===== src/rtl/raster_counter.sv =====
// Two-dimensional raster address counter: column/row/linear address
// with load, hold, clear, wrap-or-stop and end-of-line/frame flags.
module raster_counter #(
  parameter int COL_W   = 7,
  parameter int ROW_W   = 7,
  parameter int COL_MAX = 127,
  parameter int ROW_MAX = 127,
  parameter bit WRAP    = 1'b1,
  parameter int ADDR_W  = COL_W + ROW_W
) (
  input  logic              clk,
  input  logic              rst,
  input  logic              clear,
  input  logic              load,
  input  logic [COL_W-1:0]  load_col,
  input  logic [ROW_W-1:0]  load_row,
  input  logic              keep,
  output logic [COL_W-1:0]  col,
  output logic [ROW_W-1:0]  row,
  output logic [ADDR_W-1:0] addr,
  output logic              col_last,
  output logic              row_last,
  output logic              frame_done,
  output logic              halted
);

  localparam logic [COL_W-1:0]  CMAX = COL_W'(COL_MAX);
  localparam logic [ROW_W-1:0]  RMAX = ROW_W'(ROW_MAX);
  localparam logic [ADDR_W-1:0] COLS = ADDR_W'(COL_MAX + 1);

  typedef enum logic {
    COUNTING,
    HALTED
  } state_t;

  state_t           state;
  state_t           state_nx;
  logic [COL_W-1:0] col_nx;
  logic [ROW_W-1:0] row_nx;
  logic             done_nx;
  logic [COL_W-1:0] col_clamp;
  logic [ROW_W-1:0] row_clamp;

  assign col_last = (col == CMAX);
  assign row_last = (row == RMAX);
  assign halted   = (state == HALTED);
  assign addr     = ADDR_W'(row) * COLS + ADDR_W'(col);

  // Out-of-range loads saturate at the frame edge rather than wrapping.
  assign col_clamp = (load_col > CMAX) ? CMAX : load_col;
  assign row_clamp = (load_row > RMAX) ? RMAX : load_row;

  always_ff @(posedge clk or negedge rst) begin
    if (!rst) begin
      state      <= COUNTING;
      col        <= '0;
      row        <= '0;
      frame_done <= 1'b0;
    end else begin
      state      <= state_nx;
      col        <= col_nx;
      row        <= row_nx;
      frame_done <= done_nx;
    end
  end

  always_comb begin
    state_nx = state;
    col_nx   = col;
    row_nx   = row;
    done_nx  = 1'b0;
    if (clear) begin
      state_nx = COUNTING;
      col_nx   = '0;
      row_nx   = '0;
    end else if (load) begin
      state_nx = COUNTING;
      col_nx   = col_clamp;
      row_nx   = row_clamp;
    end else if (keep || state == HALTED) begin
      state_nx = state;
    end else if (!col_last) begin
      col_nx = col + 1'b1;
    end else if (!row_last) begin
      col_nx = '0;
      row_nx = row + 1'b1;
    end else begin
      // Last pixel: either restart the frame or park here.
      done_nx = 1'b1;
      if (WRAP) begin
        col_nx = '0;
        row_nx = '0;
      end else begin
        state_nx = HALTED;
      end
    end
  end

endmodule


===== config.mk =====
export PLATFORM = ihp-sg13g2
export DESIGN_NAME = raster_counter
export DESIGN_NICKNAME = d
export VERILOG_FILES = /design/src/rtl/raster_counter.sv
export SDC_FILE = /design/constraint.sdc
export NUM_CORES = 1
export LEC_CHECK = 0
export BUFFER_PORTS_ARGS = -buffer_cell sg13g2_buf_2
export CAP_MARGIN = 30
export CORE_AREA = 18 18 81 84
export CTS_CLUSTER_SIZE = 5
export DETAILED_ROUTE_END_ITERATION = 10
export DIE_AREA = 0 0 99 102
export GPL_TIMING_DRIVEN = 0
export PLACE_DENSITY_LB_ADDON = 0.3
export SETUP_SLACK_MARGIN = 0.2
export SLEW_MARGIN = 30
export SYNTH_ARGS = -nofsm -noshare
export SYNTH_HDL_FRONTEND = slang
export SYNTH_SLANG_ARGS = --single-unit

===== constraint.sdc =====
create_clock -name clk -period 1.65 [get_ports clk]
set_input_delay 0.33 -clock clk [delete_from_list [all_inputs] [get_ports clk]]
set_output_delay 0.33 -clock clk [all_outputs]
set_load 0.005 [all_outputs]

## Word-level counts from Yosys, hierarchy flattened

Index checks and enable logic that the tools add are counted.

| storage, ports and cells | value |
|---|---|
| bits in writable memories | 0 |
| memories kept | 0 |
| logic and storage cells | 30 |
| ROM bits | 0 |
| bits in latches | 0 |
| register bits after elaboration | 16 |

| operators by class | value |
|---|---|
| $mul | 0 |
| div/mod/pow operators | 0 |
| $lt $le $gt $ge | 0 |
| add/sub/neg operators | 3 |
| bitwise operators | 0 |
| reduce and logical (&&, ||, !) cells | 4 |
| equality and inequality tests | 3 |
| shift-type cells | 0 |
| mux-type cells | 16 |

Operator list:

| kind | number |
|---|---|
| $mux W7 | 9 |
| $add A14 B7 Y14 | 1 |
| $add A7 B1 Y7 const B | 2 |
| $eq A7 B7 Y1 const B | 2 |
| $mux W1 | 7 |
| $ne A3 B3 Y1 const B | 1 |
| $reduce_bool A3 Y1 | 1 |
| $reduce_and A2 Y1 | 1 |
| $reduce_bool A2 Y1 | 1 |
| $logic_or A1 B1 Y1 | 1 |

## Longest topological paths before layout

Gate-level depths: netlist of the first run.

| logic depth | value |
|---|---|
| word-level depth | 6 |
| gate-level depth with buffers | 5 |

## Worst setup path before layout of the first run

Ideal clock, no wire load.

| path | value |
|---|---|
| kind | register to register |
| start point | reg col[3] |
| end point | reg row[5] |
| library setup time | 0.134 ns |
| arrival | 0.954 ns |
| setup slack | 0.561 ns |
| buffers on the path | 0 |
| stages on the path, launching flop included | 5 |
| clock period less this slack | 1.089 ns |
| cell sequence | dfrbpq_1 -> nand4_1 -> nor4_2 -> a21oi_1 -> nor4_2 |

| on the way | value |
|---|---|
| cells in the longest elaborated chain, start to end | 3 |

RTL lines:

| element | RTL line | text |
|---|---|---|
| from (decl) | 18 | `output logic [COL_W-1:0] col,` |
| from (signal assigned) | 61 | `col <= col_nx;` |
| $eq A7 B7 Y1 | 44 | `assign col_last = (col == CMAX);` |
| $reduce_bool A3 Y1 (no source line) | n/a |  |
| $reduce_and A2 Y1 (no source line) | n/a |  |
| to (signal assigned) | 62 | `row <= row_nx;` |
| to (decl) | 19 | `output logic [ROW_W-1:0] row,` |

No other way between the ends.
A chain may end at the register's enable or synchronous reset.

## Worst setup path after layout of the first run

| path | value |
|---|---|
| start point | reg col[3] |
| end point | out col_last |

| on the way | value |
|---|---|
| cells in the longest elaborated chain, start to end | 1 |

RTL lines:

| element | RTL line | text |
|---|---|---|
| $eq A7 B7 Y1 | 44 |  |
| to (decl) | 21 | `output logic col_last,` |

No other way between the ends.

==> run_results.csv, run 1 <==
group,metric,value,unit
grt,metal2_usage,16.2,%
final_layout,synthToLayoutAreaGrowth,30.6,%
synth,synthesis.area,1680,um2
final_layout,final_cell_mix,"52 x buf_2, 24 x buf_1, 15 x dfrbpq_1",
grt,groute.usage.overall,6.07,%
routing,drc,0,
grt,gr-total-overflow,0,
final_layout,nFillCells,241,
placed_design,hpwl,3370,um
synth,ys_warn_count,1,
placed_design,gp_congestion,0.512,
grt,first_global_vias,963,
setup_path,crit_buf_inv,1,
clock_network,cts_resized,0,
floorplan,die_x,99,um
final_layout,area.sequential,735,um2
synth,syn-num-nets,133,
power_and_ir_drop,peakVddDrop,2.24,mV
final_layout,diodes,0,
routing,drt_iter0_drc,44,
clock_network,post-cts-setup-buffers,0,
sta,rsz0062_at_grt,"no",
sta,slew_violations,0,
sta,slew_headroom,86.0,%
clock_network,cts-root-buf,"buf_2",
floorplan,die_area,10100,um2
sta,finalCritPeriodShare,79.9,%
setup_path,path_cells,"nand4_1 > nor2_1 > buf_2",
sta,setup_viol,0,
final_layout,utilization,54.6,%
routing,wire_per_inst,23.8,um
synth,yosysSeqAreaShare,43.8,%
floorplan,die_h,102,um
final_layout,finish.instance_area,2190,um2
setup_path,startpoint_type,"flop",
routing,viasPerCell,5.44,
final_layout,fin_cells,172,
hold_path,hp-class,"input port to flop",
clock_network,insertion_delay,0.19,ns
clock_network,cts_made_buffers,5,
synth,synth_comb_area_leader,"simple AND/OR/NAND/NOR gates",
sta,skew,0.00919,ns
sta,hold_viol,0,
clock_network,htree_levels,2,
grt,grt.busiest_layer,"Metal2",
setup_path,critPathTopFamily,"simple AND/OR/NAND/NOR gates",
power_and_ir_drop,p_per_area,360,nW/um2
clock_network,ctsHoldBuffers,0,
setup_path,worst_path_max_delay_cell,"nand4_1",
sta,drv_fanout,0,
placed_design,io_buffers,47,
status,status,"finished, final reports clean",
synth,syn_inst,114,
synth,synth_compound_area_share,13.5,%
hold_path,worstHoldStart,"load_col[2]",
clock_network,cts_tree,"built",
synth,synth_simple_gate_area_share,23.6,%
job,cap_violations,0,
clock_network,path_clk_slew,0.05,ns
setup_path,rr_startpoint,"col[3]",
setup_path,path_max_fanout,6,
clock_network,clk_path_buf_depth,2,
setup_path,cp-startpoint,"col[3]",
power_and_ir_drop,power.leakage,124,nW
final_layout,final_common_cell,"buf_2",
floorplan,core-area,4010,um2
routing,wirelength,4100,um
setup_path,worstSetupPathType,"flop to output port",
placed_design,dp_cells,166,
setup_path,cp.required,1.32,ns
grt,grt_use_metal3,8.81,%
floorplan,nWellTaps,0,
routing,vias,935,
clock_network,clock-sinks,15,
synth,synthMuxAreaShare,0,%
sta,fmax,759,MHz
setup_path,crit_arrival,0.99,ns
synth,synth_cell_types,24,
synth,synth_area_per_cell,14.7,um2
setup_path,endpoint_kind,"output port",
setup_path,max_stage_delay,0.34,ns
routing,firstDrtPassIters,4,
grt,use_metal4,0,%
final_layout,nets,192,
synth,synthXorXnorAreaFrac,7.79,%
final_layout,layout-drive-gt1-share,33.1,%
placed_design,placed_area,2140,um2
grt,grt_max_degree,9,
grt,grt_first_pass_wirelength,6490,um
floorplan,io_pins,51,
sta,period_needed,1.32,ns
final_layout,multiInputGateArea,753,um2
routing,antenna_left,0,
floorplan,start_util,41.8,%
floorplan,num_rows,17,
sta,setup_tns,0,ns
grt,antenna_found_initial,0,
sta,tightest_slew,0.350,ns
synth,synth-seq-cells,15,
## power by group
| group | total, mW | internal, mW | switching, mW |
|---|---|---|---|
| sequential | 0.533 | 0.514 | 0.0190 |
| combinational | 0.109 | 0.0577 | 0.0515 |
| clock | 0.145 | 0.0617 | 0.0833 |
| total | 0.787 | 0.633 | 0.154 |
## sequential cells by signal, summed over array words and instances (netlist names)
signal,count
row,7
col,7
frame_done,1
## synth_stat cells
cell	instances	share of area (%)
inv_1	8	2.6
o21ai_1	8	4.3
nor3_2	1	0.97
xor2_1	1	0.87
nor2_1	7	3.0
a21oi_1	14	7.6
nor4_2	3	3.9
or2_1	2	1.1
and4_1	3	2.6
dfrbpq_1	15	44
nor4_1	2	1.3
nand2b_1	2	1.1
buf_1	19	8.2
or2_2	1	0.65
nand3_1	5	2.7
nand3b_1	1	0.76
nor3_1	2	1.1
a221oi_1	1	0.87
xnor2_1	8	6.9
nand4_1	2	1.3
a21o_1	1	0.76
tielo	1	0.43
nand2_1	6	2.6
and2_1	1	0.54
## worst min-delay path, stage by stage
cell,delay [ns]
buf_2,0.06
nand2_1,0.04
a21oi_1,0.05
## routing by layer
layer / wire (um) / vias to the layer above
Metal1: - / 503
Metal3: 1650 / 26
Metal5: 0 / -
Metal4: 104 / 0
Metal2: 2350 / 406
## cell families (layout without fill, tap and decap cells)
logic type / after synthesis / after routing
buffers and inverters: 27 / 85
flip-flops: 15 / 15
AND/OR/NAND/NOR: 38 / 38
XOR/XNOR: 9 / 9
AO/OA/AOI/OAI: 24 / 24
other: 1 / 1
## through the flow
| stage | setup WS (ns) | hold slack (ns) | power, mW |
|---|---|---|---|
| finish | 0.332 | 0.318 | 0.787 |
| detailed placement | 0.311 | 0.389 | 0.650 |
| global placement | 0.442 | 0.375 | 0.643 |
| floorplan | 0.561 | 0.359 | 0.582 |
| CTS | 0.322 | 0.305 | 0.794 |
| global route | 0.222 | 0.296 | 0.827 |
## path summary, 6_finish.rpt
kind / to / slack, ns / cells after the start
max in group asynchronous: row[3] / 1.05 / 2
min in group asynchronous: col[0] / 0.54 / 2
hold reg to reg: col[6] / 0.40 / 2
setup / recovery: col_last / 0.33 / 3
hold / removal: col[2] / 0.32 / 3
setup reg to reg: row[6] / 0.40 / 4
## area by class of cell
class | instances | area share, %
buffer | 19 | 6.30
clock buffer | 5 | 2.07
clock inverter | 1 | 0.249
inverter | 8 | 1.99
multi-input combinational | 71 | 34.4
sequential | 15 | 33.6
tie | 1 | 0.331
timing repair buffer | 52 | 21.1
No activity file was read; power rests on OpenSTA's default activity.
==> inputs of run 2 (changes only) <==
--- a/config.mk
+++ b/config.mk
@@ -5,12 +5,12 @@
 export SDC_FILE = /design/constraint.sdc
 export NUM_CORES = 1
 export LEC_CHECK = 0
+export ABC_AREA = 1
 export BUFFER_PORTS_ARGS = -buffer_cell sg13g2_buf_2
 export CAP_MARGIN = 30
-export CORE_AREA = 18 18 81 84
+export CORE_UTILIZATION = 44
 export CTS_CLUSTER_SIZE = 5
 export DETAILED_ROUTE_END_ITERATION = 10
-export DIE_AREA = 0 0 99 102
 export GPL_TIMING_DRIVEN = 0
 export PLACE_DENSITY_LB_ADDON = 0.3
 export SETUP_SLACK_MARGIN = 0.2
==> constraint.sdc (replaced) <==
create_clock -name clk -period 1.2 [get_ports clk]
set_input_delay 0.24 -clock clk [delete_from_list [all_inputs] [get_ports clk]]
set_output_delay 0.24 -clock clk [all_outputs]
set_load 0.005 [all_outputs]
==> run 2 against run 1 <==
Against the previous run:
- sequential power rose by 42%
- global-route usage grew 1.8 points
- clock power grew 62%
- synthesized cell count increased by 30%
- worst setup slack worse by 0.31 ns
- die area shrank 2.1%
- register-to-register slack worse by 0.35 ns
- utilization up 16 points
- flip-flop and latch count unchanged
- largest power group unchanged
- highest routed layer is now Metal5
==> run_results.csv, run 2 <==
group,metric,value,unit
clock_network,clock-sinks,15,
floorplan,io_pins,51,
hold_path,hp-class,"input port to flop",
sta,fmax,852,MHz
synth,yosysSeqAreaShare,40.3,%
grt,groute.usage.overall,7.87,%
clock_network,htree_levels,2,
grt,metal2_usage,20.8,%
routing,firstDrtPassIters,4,
final_layout,layout-drive-gt1-share,34.7,%
synth,synth_simple_gate_area_share,28.3,%
synth,synth_cell_types,18,
synth,syn_inst,148,
sta,tightest_slew,0.258,ns
synth,synth_commonest_cells,"23 x nand2_1, 21 x o21ai_1, 20 x inv_1",
synth,yosys.area.top_type,"dfrbpq_1",
synth,synth_compound_area_share,15.3,%
placed_design,hpwl,3760,um
final_layout,final_common_cell,"buf_2",
floorplan,die_x,99.4,um
routing,wire_per_inst,22.7,um
synth,synth_top_flop_cell,"dfrbpq_1",
synth,synth_area_per_cell,12.3,um2
power_and_ir_drop,peakVddDrop,6.30,mV
floorplan,core-area,3860,um2
sta,finalCritPeriodShare,97.8,%
synth,ys_warn_count,1,
synth,synthesis.area,1830,um2
clock_network,clk_path_buf_depth,2,
routing,drc,0,
power_and_ir_drop,power.leakage,86.4,nW
grt,grt_first_pass_wirelength,8040,um
sta,hold_viol,0,
clock_network,path_clk_slew,0.06,ns
setup_path,crit_arrival,0.93,ns
synth,synth-seq-cells,15,
final_layout,top_regs,"col x7, row x7, frame_done x1",
final_layout,diodes,0,
grt,antenna_found_initial,0,
synth,syn-num-nets,167,
placed_design,dp_slack,-0.00609,ns
setup_path,startpoint_type,"flop",
power_and_ir_drop,p_per_area,467,nW/um2
final_layout,finish.instance_area,2720,um2
grt,use_metal4,0.102,%
clock_network,ctsHoldBuffers,0,
floorplan,start_util,47.3,%
floorplan,die_area,9880,um2
sta,slew_headroom,89.7,%
routing,drt_iter0_drc,58,
setup_path,cp.required,0.96,ns
routing,antenna_left,0,
sta,slew_violations,0,
routing,viasPerCell,5.29,
final_layout,nets,263,
grt,grt_max_degree,9,
synth,netlist.area_leader.share,40.3,%
synth,yosysMostFrequentCell,"nand2_1",
clock_network,cts-root-buf,"buf_2",
setup_path,endpoint_kind,"output port",
sta,fin_ws,0.0263,ns
clock_network,cts_made_buffers,5,
floorplan,nWellTaps,0,
status,status,"finished, final reports clean",
final_layout,fin_cells,245,
setup_path,path_max_fanout,2,
grt,grt_use_metal3,11.7,%
final_layout,utilization,70.4,%
routing,wirelength,5570,um
sta,drv_fanout,0,
synth,synth_area_leaders,"dfrbpq_1 40%, o21ai_1 10%, nand2_1 9.1%",
grt,grt.busiest_layer,"Metal2",
placed_design,placed_area,2300,um2
placed_design,io_buffers,49,
sta,skew,0.0131,ns
sta,setup_viol,0,
clock_network,cts_tree,"built",
sta,period_needed,1.17,ns
placed_design,dp_cells,201,
grt,first_global_vias,1230,
clock_network,insertion_delay,0.20,ns
grt,gr-total-overflow,0,
synth,synthXorXnorAreaFrac,2.39,%
placed_design,gp_congestion,0.509,
power_and_ir_drop,total_power,1.27,mW
floorplan,die_h,99.4,um
synth,synth_comb_area_leader,"simple AND/OR/NAND/NOR gates",
routing,vias,1295,
final_layout,final_cell_mix,"59 x buf_2, 54 x buf_1, 21 x o21ai_1",
synth,synthMuxAreaShare,0,%
setup_path,worstSetupPathType,"flop to output port",
final_layout,synthToLayoutAreaGrowth,48.9,%
sta,rsz0062_at_grt,"yes",
job,cap_violations,0,
floorplan,num_rows,16,
-- run 2: changes by cell type after synthesis, sizes merged, moves of 3 or more --
cell,delta
nor4,-3
nor2,+3
and4,-3
nand2,+18
o21ai,+13
or2,-3
nand2b,+5
xnor2,-5
nand3,+7
a21oi,-7
inv,+13
-- run 2: cell type report --
cell class | count | area, um2
buffer | 17 | 123
tie | 1 | 7.26
sequential | 15 | 748
multi-input combinational | 94 | 904
clock inverter | 1 | 5.44
timing repair buffer | 89 | 744
clock buffer | 7 | 59.9
fill | 207 | 1140
inverter | 21 | 127
-- run 2: kinds of logic (layout without fill, tap and decap cells) --
group / after synthesis / after routing
xor+xnor: 3 / 3
buf+inv: 38 / 135
simple gates: 61 / 61
other cells: 1 / 1
compound gates: 30 / 30
flops: 15 / 15
-- run 2: worst paths after layout --
kind	start	to	slack, ns	cells past startpoint
max	col[2]	col_last	0.03	5
min	clear	frame_done	0.24	2
max reg2reg	col[2]	row[3]	0.05	7
min reg2reg	row[6]	row[6]	0.35	2
max in group asynchronous	rst	col[3]	0.67	2
min in group asynchronous	rst	row[4]	0.44	2
-- run 2: timing repair --
item / in CTS / in global routing
setup buffers: 16 / 20
cloned: 0 / 0
setup endpoints to repair: 15 / 15
pin swaps: 5 / 10
resized for setup: 14 / 10
-- run 2: metal layers --
metal,part of all wire (%),routed length (um)
Metal3,41,2300
Metal5,0.036,2
Metal2,54,3010
Metal4,4.6,259
-- run 2: where the power goes --
part           internal (mW)  switching [mW]  total, mW
Combinational          0.136           0.140      0.276
Clock                  0.104           0.131      0.235
Sequential             0.729          0.0289      0.758
-- run 2: metrics by stage --
step	setup TNS, ns	hold WS, ns
floorplan	0	0.301
global placement	0	0.305
detailed placement	-0.0103	0.329
CTS	0	0.238
global route	-0.483	0.224
finish	0	0.243
-- run 2: worst max-delay path, stage by stage, from the launching register on --
cell      delay (ns)
dfrbpq_2        0.19
nand3_1         0.15
nor3_2          0.12
nand2_1         0.10
nor2b_2         0.08
buf_2           0.10
